--- src/rtl/fetch_unit.sv ---
// fetch_unit: stage-1 instruction fetch. Owns the PC, issues credit-limited
// in-order imem requests and buffers responses in a small instruction FIFO.
package fetch_pkg;
  localparam int PC_MUX_SEL_WIDTH = 2;

  typedef enum logic [PC_MUX_SEL_WIDTH-1:0] {
    PC_MUX_PLUS_4 = 2'd0,
    PC_MUX_BRANCH = 2'd1,
    PC_MUX_J      = 2'd2
  } pc_mux_e;

  typedef struct packed {
    logic [31:0] pc;
    logic [31:0] insn;
  } fetch_ent_t;
endpackage

module fetch_unit
  import fetch_pkg::*;
#(
  parameter logic [31:0] RESET_PC   = 32'h0000_2000,
  parameter int          FIFO_DEPTH = 4,
  parameter int          CNT_W      = 3
) (
  input  logic                        clk,
  input  logic                        rst_n,
  input  logic [PC_MUX_SEL_WIDTH-1:0] pc_mux_sel,
  input  logic [31:0]                 branch_target,
  input  logic [31:0]                 jump_target,
  output logic                        imem_req_valid,
  input  logic                        imem_req_ready,
  output logic [31:0]                 imem_req_addr,
  input  logic                        imem_resp_valid,
  input  logic [31:0]                 imem_resp_data,
  output logic [31:0]                 instruction_1,
  output logic [31:0]                 pc_1
);

  localparam int PTR_W = $clog2(FIFO_DEPTH);
  localparam logic [CNT_W:0] DEPTH_C =
    (CNT_W+1)'(FIFO_DEPTH);
  localparam logic [CNT_W-1:0] CNT_FULL =
    CNT_W'(FIFO_DEPTH);

  logic              started_q;
  logic [31:0]       fetch_pc_q, fetch_pc_d;
  logic [31:0]       resp_pc_q, resp_pc_d;
  logic [CNT_W-1:0]  cnt_q, cnt_d;
  logic [CNT_W-1:0]  out_q, out_d;
  logic [CNT_W-1:0]  drop_q, drop_d;
  logic [PTR_W-1:0]  wr_ptr_q, wr_ptr_d;
  logic [PTR_W-1:0]  rd_ptr_q, rd_ptr_d;
  fetch_ent_t        fifo_q [FIFO_DEPTH];

  logic              redirect;
  logic [31:0]       target;
  logic [CNT_W:0]    credit_used;
  logic              credit_ok;
  logic              accept;
  logic              drop_resp;
  logic              push;
  logic              pop;
  fetch_ent_t        head;

  // Redirect decode and target select.
  always_comb begin
    redirect = (pc_mux_sel != PC_MUX_PLUS_4);
    target   = branch_target;
    unique case (1'b1)
      (pc_mux_sel == PC_MUX_J): target = jump_target;
      default:                  target = branch_target;
    endcase
  end

  // Request issue: every in-flight word must own a FIFO slot.
  always_comb begin
    credit_used    = {1'b0, cnt_q} + {1'b0, out_q};
    credit_ok      = (credit_used < DEPTH_C);
    imem_req_valid = started_q && !redirect && credit_ok;
    imem_req_addr  = fetch_pc_q;
    accept         = imem_req_valid && imem_req_ready;
  end

  // Response routing: stale or redirect-cycle words are discarded.
  always_comb begin
    drop_resp = imem_resp_valid && (redirect || (drop_q != '0));
    push      = imem_resp_valid && !drop_resp;
    pop       = (cnt_q != '0);
  end

  // Head of FIFO goes straight out; empty FIFO shows a bubble.
  always_comb begin
    head          = fifo_q[rd_ptr_q];
    instruction_1 = 32'b0;
    pc_1          = 32'b0;
    if (pop) begin
      instruction_1 = head.insn;
      pc_1          = head.pc;
    end
  end

  // PC bookkeeping: fetch address and tag of the next pushed word.
  always_comb begin
    fetch_pc_d = fetch_pc_q;
    resp_pc_d  = resp_pc_q;
    if (redirect) begin
      fetch_pc_d = target;
      resp_pc_d  = target;
    end else begin
      if (accept) fetch_pc_d = fetch_pc_q + 32'd4;
      if (push)   resp_pc_d  = resp_pc_q + 32'd4;
    end
  end

  // Counters: outstanding, stale-drop and FIFO occupancy.
  always_comb begin
    out_d = out_q + CNT_W'(accept)
                  - CNT_W'(imem_resp_valid);
    drop_d = drop_q;
    if (redirect) begin
      drop_d = out_q - CNT_W'(imem_resp_valid);
    end else if (imem_resp_valid && drop_q != '0) begin
      drop_d = drop_q - CNT_W'(1);
    end
    cnt_d    = cnt_q + CNT_W'(push) - CNT_W'(pop);
    wr_ptr_d = wr_ptr_q + PTR_W'(push);
    rd_ptr_d = rd_ptr_q + PTR_W'(pop);
    if (redirect) begin
      cnt_d    = '0;
      wr_ptr_d = '0;
      rd_ptr_d = '0;
    end
  end

  // Control state registers.
  always_ff @(posedge clk or negedge rst_n) begin
    if (!rst_n) begin
      started_q  <= 1'b0;
      fetch_pc_q <= RESET_PC;
      resp_pc_q  <= RESET_PC;
      cnt_q      <= '0;
      out_q      <= '0;
      drop_q     <= '0;
      wr_ptr_q   <= '0;
      rd_ptr_q   <= '0;
    end else begin
      started_q  <= 1'b1;
      fetch_pc_q <= fetch_pc_d;
      resp_pc_q  <= resp_pc_d;
      cnt_q      <= cnt_d;
      out_q      <= out_d;
      drop_q     <= drop_d;
      wr_ptr_q   <= wr_ptr_d;
      rd_ptr_q   <= rd_ptr_d;
    end
  end

  // FIFO storage; contents are only observed through cnt_q.
  always_ff @(posedge clk) begin
    if (push) begin
      fifo_q[wr_ptr_q] <= '{pc: resp_pc_q,
                            insn: imem_resp_data};
    end
  end

  a_no_overflow: assert property (
    @(posedge clk) disable iff (!rst_n)
    !(push && cnt_q == CNT_FULL));

  a_no_orphan_resp: assert property (
    @(posedge clk) disable iff (!rst_n)
    !(imem_resp_valid && out_q == '0));

  a_addr_aligned: assert property (
    @(posedge clk) disable iff (!rst_n)
    imem_req_addr[1:0] == 2'b00);

endmodule

--- config.mk ---
export PLATFORM = ihp-sg13g2
export DESIGN_NAME = fetch_unit
export DESIGN_NICKNAME = d
export VERILOG_FILES = /design/src/rtl/fetch_unit.sv
export SDC_FILE = /design/constraint.sdc
export NUM_CORES = 1
export LEC_CHECK = 0
export BUFFER_PORTS_ARGS = -buffer_cell sg13g2_buf_2
export CAP_MARGIN = 20
export CORE_UTILIZATION = 37
export DETAILED_ROUTE_END_ITERATION = 7
export PLACE_DENSITY = 0.56
export SETUP_SLACK_MARGIN = 0.1
export SLEW_MARGIN = 20
export SYNTH_ARGS = -nofsm -noshare
export SYNTH_HDL_FRONTEND = slang
export SYNTH_SLANG_ARGS = --single-unit
--- constraint.sdc ---
create_clock -name clk -period 1.3 [get_ports clk]
set_input_delay 0.065 -clock clk [delete_from_list [all_inputs] [get_ports clk]]
set_output_delay 0.065 -clock clk [all_outputs]
set_load 0.03 [all_outputs]
==> metrics, run 1 <==
crit-path leading delay family buffers and inverters; Cell Int Power 24.51 mW; Critical Path Start Type register; Core Area 79,350 µm²; type of the worst setup path reg2reg; Synth Flop Type dfrbpq_1; DR iter-0 viols 666; most common cell after layout, fill and taps aside dfrbpq_1; Via density approximately 5.8; synth unique cells 37; FMAX 763.0 MHz; clk buf depth 3; RSZ-0062 raised after global routing yes; most used cell, CP buf_16; CTS tree built; vias in the first global route 13,240; share of cells above drive strength 1 0.2671; Final setup viols 13; Metal4 usage 0.0006688; Final Skew ~0.013 ns; first-pass GRT wire length 96.13 mm; Finished Core Util 0.5364; Worst setup startpoint drop_q[0]; via count ~12,000; Slew Viols, Final 0; crit share post-route 1.008; max-fanout violation count 0; P_sw 5.295 mW; clock share of power 0.320; H-Tree Depth 3; Starting Density 0.3764; Final Worst Setup Slack -0.01054 ns; worst slew pin tran 0.3657 ns; DR pass1 iterations 4; Nets 2,212; register area share after synthesis 0.5445; die outline width between 300 and 400 µm; Seq cells post-synth 332; WP data arrival 1.47 ns; Hold Path Stages 3; # Taps 0; # rows 74; status finished with violations; crit-path max FO 7; pin count of the biggest net entering global routing 9; Slew headroom 0.8542; Leakage 2692 nW; Power Density 700.2 nW/µm²; Metal2 GRT Util 0.1847; GR Layer Usage Metal3 0.1395; clk root buf buf_16; Comb power frac 0.144; Crit Reg-Reg Startpoint drop_q[0]; critical-path cell list nand2b_2, buf_1, buf_2, nor2_2, nand4_1, buf_8, buf_16, buf_16, mux2_1; total congestion overflow 0; Worst Path Buf+Inv 5; Reg2Reg Setup Slack -0.01 ns; DR DRC count 0; max_cap viols 0; CP max stage cell nand4_1; Clock Pin Slew Worst Setup and Hold Paths 0.03 ns; mapped cell area 29,870 µm²; VDD IR max 17.51 mV; worst skew pair latency 0.28 ns; critical path's largest stage delay 0.21 ns; I/O pin count 199; Final Hold Viols 0; Final GP Congestion 0.5743; Worst R2R End fifo_q[3][21]; WL/cell 30.09 µm; grt peak-use layer Metal2; Die Y roughly 320 µm; IO Port Bufs 198; final antenna diode count 0; Global Route Usage Sum 0.08031; Setup crit end fifo_q[3][21]; Worst path depth 9; clock sink total 332; Fin Setup TNS -0.04480 ns; Mapped Avg Cell Area 21.96 µm²; final wirelength 63.65 mm; Syn Inst Count 1,360; sequential power share 0.537; endpoint class of the critical path register; violated checks negative setup slack; Num CTS Buffers 51; initial antenna violation count 0; Required @ worst endpoint ~1.5 ns; die area between 100,000 and 150,000 µm²; Hold Path Class in2reg; Post-DRT Antenna Nets 0; Tot Pwr between 20 and 30 mW; Final min period 1.311 ns; post-DP HPWL 48.05 mm; Sw Share 0.1776; commonest non-fill, non-tap cells in the layout dfrbpq_1 (309), tiehi (257), mux2_1 (227); Area growth syn-to-layout 42.51%; Yosys warning count 1; R2R cell count 9
worst min-delay path by stage:
stage | start | end | slack (ns)
floorplan | rst_n | cnt_q[0] | 0.16
global placement | branch_target[0] | resp_pc_q[0] | 0.24
detailed placement | branch_target[0] | resp_pc_q[0] | 0.23
CTS | jump_target[30] | imem_req_addr[30] | 0.06
global route | jump_target[30] | imem_req_addr[30] | 0.08
finish | jump_target[30] | imem_req_addr[30] | 0.11
registers in the layout (all words and copies together), names as in the netlist:
register,flops
fifo_q,256
cnt_q,3
imem_req_addr,31
out_q,3
resp_pc_q,31
drop_q,3
rd_ptr_q,2
started_q,1
wr_ptr_q,2
area by class of cell:
class / count / area [µm²]
Inverter: 30 / 163.3
Multi-Input combinational cell: 871 / 12580
Clock inverter: 1 / 10.89
Timing Repair Buffer: 567 / 9059
Tie cell: 257 / 1865
Clock buffer: 57 / 2586
Fill cell: 4096 / 36780
Sequential cell: 332 / 16310
power groups by stage:
| stage | clock network, mW | logic [mW] | registers, mW |
|---|---|---|---|
| after floorplan | 0 | 2.60 | 16.1 |
| after global placement | 0 | 3.59 | 16.1 |
| after detailed placement | 0 | 3.63 | 16.1 |
| after CTS | 9.64 | 4.01 | 16.0 |
| after global routing | 10.0 | 4.62 | 16.1 |
| final | 9.53 | 4.28 | 16.0 |
tightest hold or removal path: stages:
cell and delay (ns):
buf_2 0.05, a22oi_1 0.14, nand3_1 0.07
cell usage after synthesis, drive strengths merged, types with 6 or more instances:
cell | count | area [µm²]
dfrbpq | 332 | 16260
mux2 | 231 | 4199
buf | 126 | 1286
o21ai | 100 | 907.2
nand2 | 89 | 653.2
nor2b | 79 | 716.7
mux4 | 64 | 2439
a21oi | 56 | 513.5
a22oi | 41 | 444.8
inv | 30 | 163.3
nand3 | 30 | 272.2
nor2 | 29 | 210.5
nor3 | 22 | 199.6
nand4 | 20 | 217.7
a21o | 14 | 177.8
nor4 | 13 | 174.2
nand2b | 12 | 114.3
a221oi | 11 | 159.7
and2 | 11 | 99.79
xnor2 | 11 | 159.7
and4 | 10 | 145.2
or2 | 8 | 72.58
or4 | 8 | 116.1
and3 | 6 | 76.20
per-layer routing:
layer,share of wire,vias up,wire [µm]
Metal4,0.014,10,887
Metal1,-,6512,-
Metal3,0.47,173,30030
Metal2,0.51,5512,32690
Metal5,0.00057,-,36
per-stage QoR:
stage / setup slack, ns / hold slack, ns / cell area, µm² / cells
3_5_place_dp: -0.03420 / 0.2329 / 34930 / 1922
6_report: -0.01054 / 0.1078 / 42570 / 2115
2_1_floorplan: 0.08293 / 0.1620 / 31820 / 1616
3_3_place_gp: -0.05063 / 0.2391 / 34930 / 1922
4_1_cts: -0.02064 / 0.06184 / 41220 / 2079
5_1_grt: -0.08108 / 0.08016 / 42570 / 2115
timing repair:
action / 4_1_cts / 5_1_grt
pin swaps: 36 / 63
setup endpoints to repair: 327 / 381
hold buffers: 38 / 0
setup buffers: 61 / 36
endpoints found under the hold margin: 133 / 0
resized for setup: 245 / 159
cells by family after synthesis:
| group | share of synthesized area |
|---|---|
| AOI/OAI and AO/OA | 0.07375 |
| xor gates and xnor gates | 0.006318 |
| buffers and inverters | 0.04854 |
| DFF | 0.5445 |
| muxes | 0.2222 |
| other | 0.0002430 |
| and+or+nand+nor | 0.1044 |
(Power assumes the default switching activity.)
==> inputs of run 2 (changes only) <==
CORE_UTILIZATION = 45   (was 37)
PLACE_DENSITY = 0.66   (was 0.56)
==> run 2 against run 1 <==
  * The run still ends with negative setup slack unresolved
  * Cell count rose by 0.47%
  * Sequential power barely moved
  * Sequential share of layout area fell by 0.17 points
  * Core utilization rose by 12 points
  * Die area fell by 16%
  * Via count rose by 4.2%
  * Clock power fell by 6.6%
  * Routed wire length rose by 1.5%
==> metrics, run 2 (synthesized netlist as in run 1, its figures left out) <==
Global Route Usage Sum 0.09378 (+0.01347); # rows 67 (-9.5%); Clock Pin Slew Worst Setup and Hold Paths 0.03 ns (about the same); commonest non-fill, non-tap cells in the layout dfrbpq_1 (306), tiehi (257), mux2_1 (227); Tot Pwr 29.40 mW (-1.4%); first-pass GRT wire length 94.91 mm (-1.3%); Core Area 65,160 µm² (-18%); Final GP Congestion 0.5798 (+0.96%); max_cap viols 0 (unchanged); die area 85,640 µm² (-16%); Die Y 292.6 µm (-8.3%); Slew headroom 0.8730 (+0.01888); vias in the first global route 13,330 (+0.71%); max-fanout violation count 0 (unchanged); max reg flops 256 (unchanged); Critical Path Start Type register; Final Hold Viols 0 (unchanged); worst hold start jump_target[2]; RSZ-0062 raised after global routing yes; DR iter-0 viols 569 (-15%); DR DRC count 0 (unchanged); most flop-heavy register fifo_q; Hold Path Stages 4 (+1); Crit Reg-Reg Startpoint imem_req_addr[2]; filler-free cell count of the finished design 2,125 (+0.47%); I/O pin count 199 (unchanged); post-DP HPWL 46.57 mm (-3.1%); Via density 5.984 (+3.7%); Starting Density 0.4584 (+0.08199); status finished with violations; area of the multi-input gates 12,670 µm² (+0.76%); Final setup viols 2 (-11); Fillers 2,792 (-32%); total congestion overflow 0 (unchanged); placed insts 1,936 (+0.73%); crit share post-route 1.021 (+0.01259); Finished Core Util 0.6564 (+0.1200); H-Tree Depth 3 (unchanged); Final Skew 0.008839 ns (-0.003724 ns); clock sink total 332 (unchanged); Slew Viols, Final 0 (unchanged); Area growth syn-to-layout 43.19%; Num CTS Buffers 51 (unchanged); # Taps 0 (unchanged); final wirelength 64.60 mm (+1.5%); Final min period 1.327 ns (+0.01636 ns); Worst setup startpoint imem_req_addr[2]; via count 12,720 (+4.2%); Final Worst Setup Slack -0.02690 ns (-0.01636 ns); Hold Path Class in2reg; Power Density 687.3 nW/µm² (-1.8%); Leakage 1839 nW (-32%); share of cells above drive strength 1 0.2786 (+0.01145); clk root buf buf_8; Nets 2,222 (+0.45%); die outline width 292.6 µm (-8.3%); FMAX 753.6 MHz (-1.2%); WP data arrival 1.51 ns (+0.04 ns); worst slew pin tran 0.3183 ns (-0.04733 ns); clk buf depth 3 (unchanged); IO Port Bufs 198 (unchanged); pin count of the biggest net entering global routing 9 (unchanged); final antenna diode count 0 (unchanged); crit-path max FO 4 (-3); CTS tree built; initial antenna violation count 0 (unchanged); wire length on Metal4 1.719 mm (+94%); DR pass1 iterations 4 (unchanged); Reg2Reg Setup Slack -0.03 ns (-0.02 ns); Required @ worst endpoint 1.49 ns (+0.03 ns); Post-DRT Antenna Nets 0 (unchanged); DR WL Metal3 29.37 mm (-2.2%); type of the worst setup path reg2reg; DRT Metal2 WL 33.52 mm (+2.5%); worst skew pair latency 0.33 ns (+0.05 ns); WL/cell 30.40 µm (+1.0%); most common cell after layout, fill and taps aside dfrbpq_1; sequential standard cell area 16,310 µm² (about the same); endpoint class of the critical path register; VDD IR max 14.47 mV (-17%); violated checks negative setup slack; R2R cell count 7 (-2); Top Layer Used Metal4
run 2: where the power goes:
group	switching [mW]	internal (mW)	total, mW
registers	0.485	15.5	16.0
logic	1.72	2.76	4.47
clock network	3.05	5.85	8.90
total	5.25	24.1	29.4
run 2: worst max-delay path, stage by stage, from the launching register on:
cell	delay, ns
dfrbpq_2	0.20
buf_8	0.07
and4_1	0.15
nand3_1	0.17
or4_1	0.30
buf_4	0.11
o21ai_1	0.09
nand3_1	0.09
run 2: repair_timing:
action / in CTS / in global routing
setup buffers: 46 / 47
pin swaps: 26 / 70
hold buffers: 38 / 0
hold endpoints to repair: 135 / 0
endpoints found under the setup margin: 335 / 364
resized for setup: 235 / 274
cloned: 0 / 0
run 2: final timing paths:
kind	endpoint
min in group asynchronous	imem_req_addr[19]
worst max-delay path	imem_req_addr[30]
worst max register to register	imem_req_addr[30]
worst min register to register	fifo_q[2][61]
max in group asynchronous	imem_req_addr[29]
worst min-delay path	imem_req_addr[2]
run 2: layer usage:
metal,vias up,GRT usage
Metal1,6548,-
Metal2,5893,0.2227
Metal3,275,0.1580
Metal4,0,0.00004989
Metal5,-,0
run 2: layout make-up:
class | instances | share of cell area
Clock buffer | 57 | 0.05587
Clock inverter | 1 | 0.0002545
Inverter | 30 | 0.003818
Multi-Input combinational cell | 871 | 0.2963
Sequential cell | 332 | 0.3814
Tie cell | 257 | 0.04361
Timing Repair Buffer | 577 | 0.2188
run 2: stage by stage:
step	hold WS (ns)	setup TNS (ns)	setup WS, ns	instance area, µm²
after global routing	0.01112	-4.868	-0.1109	42770
after CTS	0.01328	-0.8240	-0.03193	40050
final	0.03855	-0.04880	-0.02690	42770
after detailed placement	0.2399	-0.8208	-0.04118	34720
after floorplan	0.1620	0	0.08293	31820
after global placement	0.2319	-0.001375	-0.001375	34720
==> inputs of run 3 (changes only) <==
CORE_UTILIZATION = 53   (was 45)
PLACE_DENSITY = 0.77   (was 0.66)
TNS_END_PERCENT = 50   (was unset)
==> run 3 against run 2 <==
  * Power rose by 0.65%
  * Sequential power about the same
  * Via count increased by 5.7%
  * Clock skew is 0.0031 ns higher
  * Core utilization increased by 11 points
  * The run still ends with negative setup slack unresolved
  * Register-to-register slack worse by 0.07 ns
  * Setup slack got worse by 0.075 ns
  * Clock power up 1%
  * Count of clock-buffer cells in the layout did not move
  * Maximum frequency down 5.3%
==> metrics, run 3 (synthesized netlist as in run 1, its figures left out) <==
status finished with violations; violated checks negative setup slack; post-DP HPWL 45.40 mm (-2.5%); via count 13,450 (+5.7%); crit share post-route 1.078 (+0.05755); Final min period 1.402 ns (+0.07481 ns); most flop-heavy register fifo_q; Starting Density 0.5375 (+0.07909); Metal4 usage 0.0008074 (+0.0007575); Nets 2,204 (-0.81%); final wirelength 72.00 mm (+11%); Num CTS Buffers 51 (unchanged); DR pass1 iterations 4 (unchanged); Die Y 272.4 µm (-6.9%); Final Hold Viols 0 (unchanged); Place WS -0.01821 ns (+0.02297 ns); Power Density 692.3 nW/µm² (+0.73%); RSZ-0062 raised after global routing yes; endpoint class of the critical path register; GR Layer Usage Metal3 0.1773 (+0.01933); Metal2 GRT Util 0.2775 (+0.05481); max_cap viols 0 (unchanged); critical-path cell list nand2b_2, buf_2, nor2_2, nand4_1, buf_8, buf_16, buf_16, o21ai_1; Core Area 55,570 µm² (-15%); Clock Pin Slew Worst Setup and Hold Paths 0.03 ns (about the same); clk buf depth 3 (unchanged); initial antenna violation count 0 (unchanged); Post-DRT Antenna Nets 0 (unchanged); Final Worst Setup Slack -0.1017 ns (-0.07481 ns); Area growth syn-to-layout 43.08% (about the same); Slew Viols, Final 0 (unchanged); max-fanout violation count 0 (unchanged); worst skew pair latency 0.33 ns (about the same); VDD IR max 8.303 mV (-43%); first-pass GRT wire length 97.70 mm (+2.9%); Critical Path Start Type register; CP max stage cell nand4_1; Leakage 1286 nW (-30%); Fillers 1,841 (-34%); R2R cell count 8 (+1); clock sink total 332 (unchanged); Slew headroom 0.8731 (about the same); Final Skew 0.01191 ns (+0.003068 ns); grt peak-use layer Metal2; most common cell after layout, fill and taps aside dfrbpq_1; worst slew pin tran 0.3181 ns (-0.0001950 ns); # Taps 0 (unchanged); FMAX 713.4 MHz (-5.3%); DR DRC count 0 (unchanged); max reg flops 256 (unchanged); Hold Path Stages 4 (unchanged); Hold Path Class in2reg; die outline width 272.4 µm (-6.9%); CTS tree built; Via density 6.382 (+6.7%); total congestion overflow 0 (unchanged); Final setup viols 95 (+93); die area 74,200 µm² (-13%); WL/cell 34.17 µm (+12%); most used cell, CP buf_16; # rows 62 (-7.5%); Tot Pwr 29.59 mW (+0.65%); IO Port Bufs 198 (unchanged); Final GP Congestion 0.5798 (unchanged); share of cells above drive strength 1 0.2824 (+0.003804); I/O pin count 199 (unchanged); Global Route Usage Sum 0.1115 (+0.01777); crit-path max FO 8 (+4); H-Tree Depth 3 (unchanged); Fin Setup TNS -1.586 ns (-1.537 ns); final antenna diode count 0 (unchanged); Required @ worst endpoint 1.45 ns (-0.04 ns); commonest non-fill, non-tap cells in the layout dfrbpq_1 (296), tiehi (257), mux2_1 (227); DR iter-0 viols 926 (+63%); pin count of the biggest net entering global routing 9 (unchanged); vias in the first global route 13,260 (-0.52%); type of the worst setup path reg2reg; clk root buf buf_8; WP data arrival 1.56 ns (+0.05 ns); critical path's largest stage delay 0.23 ns (-0.07 ns)
run 3: cell count changes in the layout (fill, tap and decap cells not counted), moves of 4 or more:
cell,before,now
nor2_1,19,23
dfrbpq_1,306,296
buf_1,152,147
nor2b_2,43,53
buf_2,202,188
buf_8,101,96
dfrbpq_2,26,36
nor2_2,10,6
nor2b_1,36,26
buf_16,122,127
run 3: area by class of cell:
cell class / count / area [µm²] / area share
Multi-Input combinational cell: 871 / 12660 / 0.2963
Clock buffer: 57 / 2390 / 0.05591
Sequential cell: 332 / 16330 / 0.3821
Inverter: 30 / 163.3 / 0.003821
Clock inverter: 1 / 10.89 / 0.0002547
Tie cell: 257 / 1865 / 0.04364
Timing Repair Buffer: 559 / 9319 / 0.2180
run 3: worst max-delay path: cells and delay by family, from the launching register on:
family / cells / cell delay [ns]
AOI/OAI and AO/OA: 1 / 0.16
buffers and inverters: 4 / 0.44
DFF: 1 / 0.19
and+or+nand+nor: 3 / 0.44
run 3: where the power goes:
group          switching [mW]  total, mW  internal, mW
Clock                    3.15       9.00          5.85
Sequential              0.562       16.1          15.6
Combinational            1.80       4.47          2.67
run 3: routing by layer:
layer | wire length [µm] | share of wire
Metal2 | 38870 | 0.54
Metal5 | 28 | 0.00039
Metal3 | 29700 | 0.41
Metal4 | 3404 | 0.047
run 3: metrics by stage:
step	hold WS (ns)	instances	util	cell area [µm²]
2_1_floorplan	0.1620	1616	-	31820
3_3_place_gp	0.2322	1911	0.6238	34660
3_5_place_dp	0.2373	1911	0.6238	34660
4_1_cts	0.01569	2036	0.7224	40140
5_1_grt	0.008624	2107	0.7691	42740
6_report	0.03606	2107	0.7691	42740
run 3: path summary, 6_finish.rpt:
path / startpoint / end / slack (ns)
worst max-delay path: drop_q[0] / fifo_q[2][61] / -0.10
worst min-delay path: jump_target[2] / imem_req_addr[2] / 0.04
worst max register to register: drop_q[0] / fifo_q[2][61] / -0.10
worst min register to register: fifo_q[2][46] / fifo_q[2][46] / 0.29
max in group asynchronous: rst_n / resp_pc_q[28] / 0.84
min in group asynchronous: rst_n / resp_pc_q[25] / 0.07
run 3: what timing repair did:
item                                   CTS  global route
endpoints found under the hold margin  133             0
setup endpoints to repair              334           373
pin swaps                               65           104
setup buffers                           29            71
hold buffers                            38             0
resized for setup                      238           261
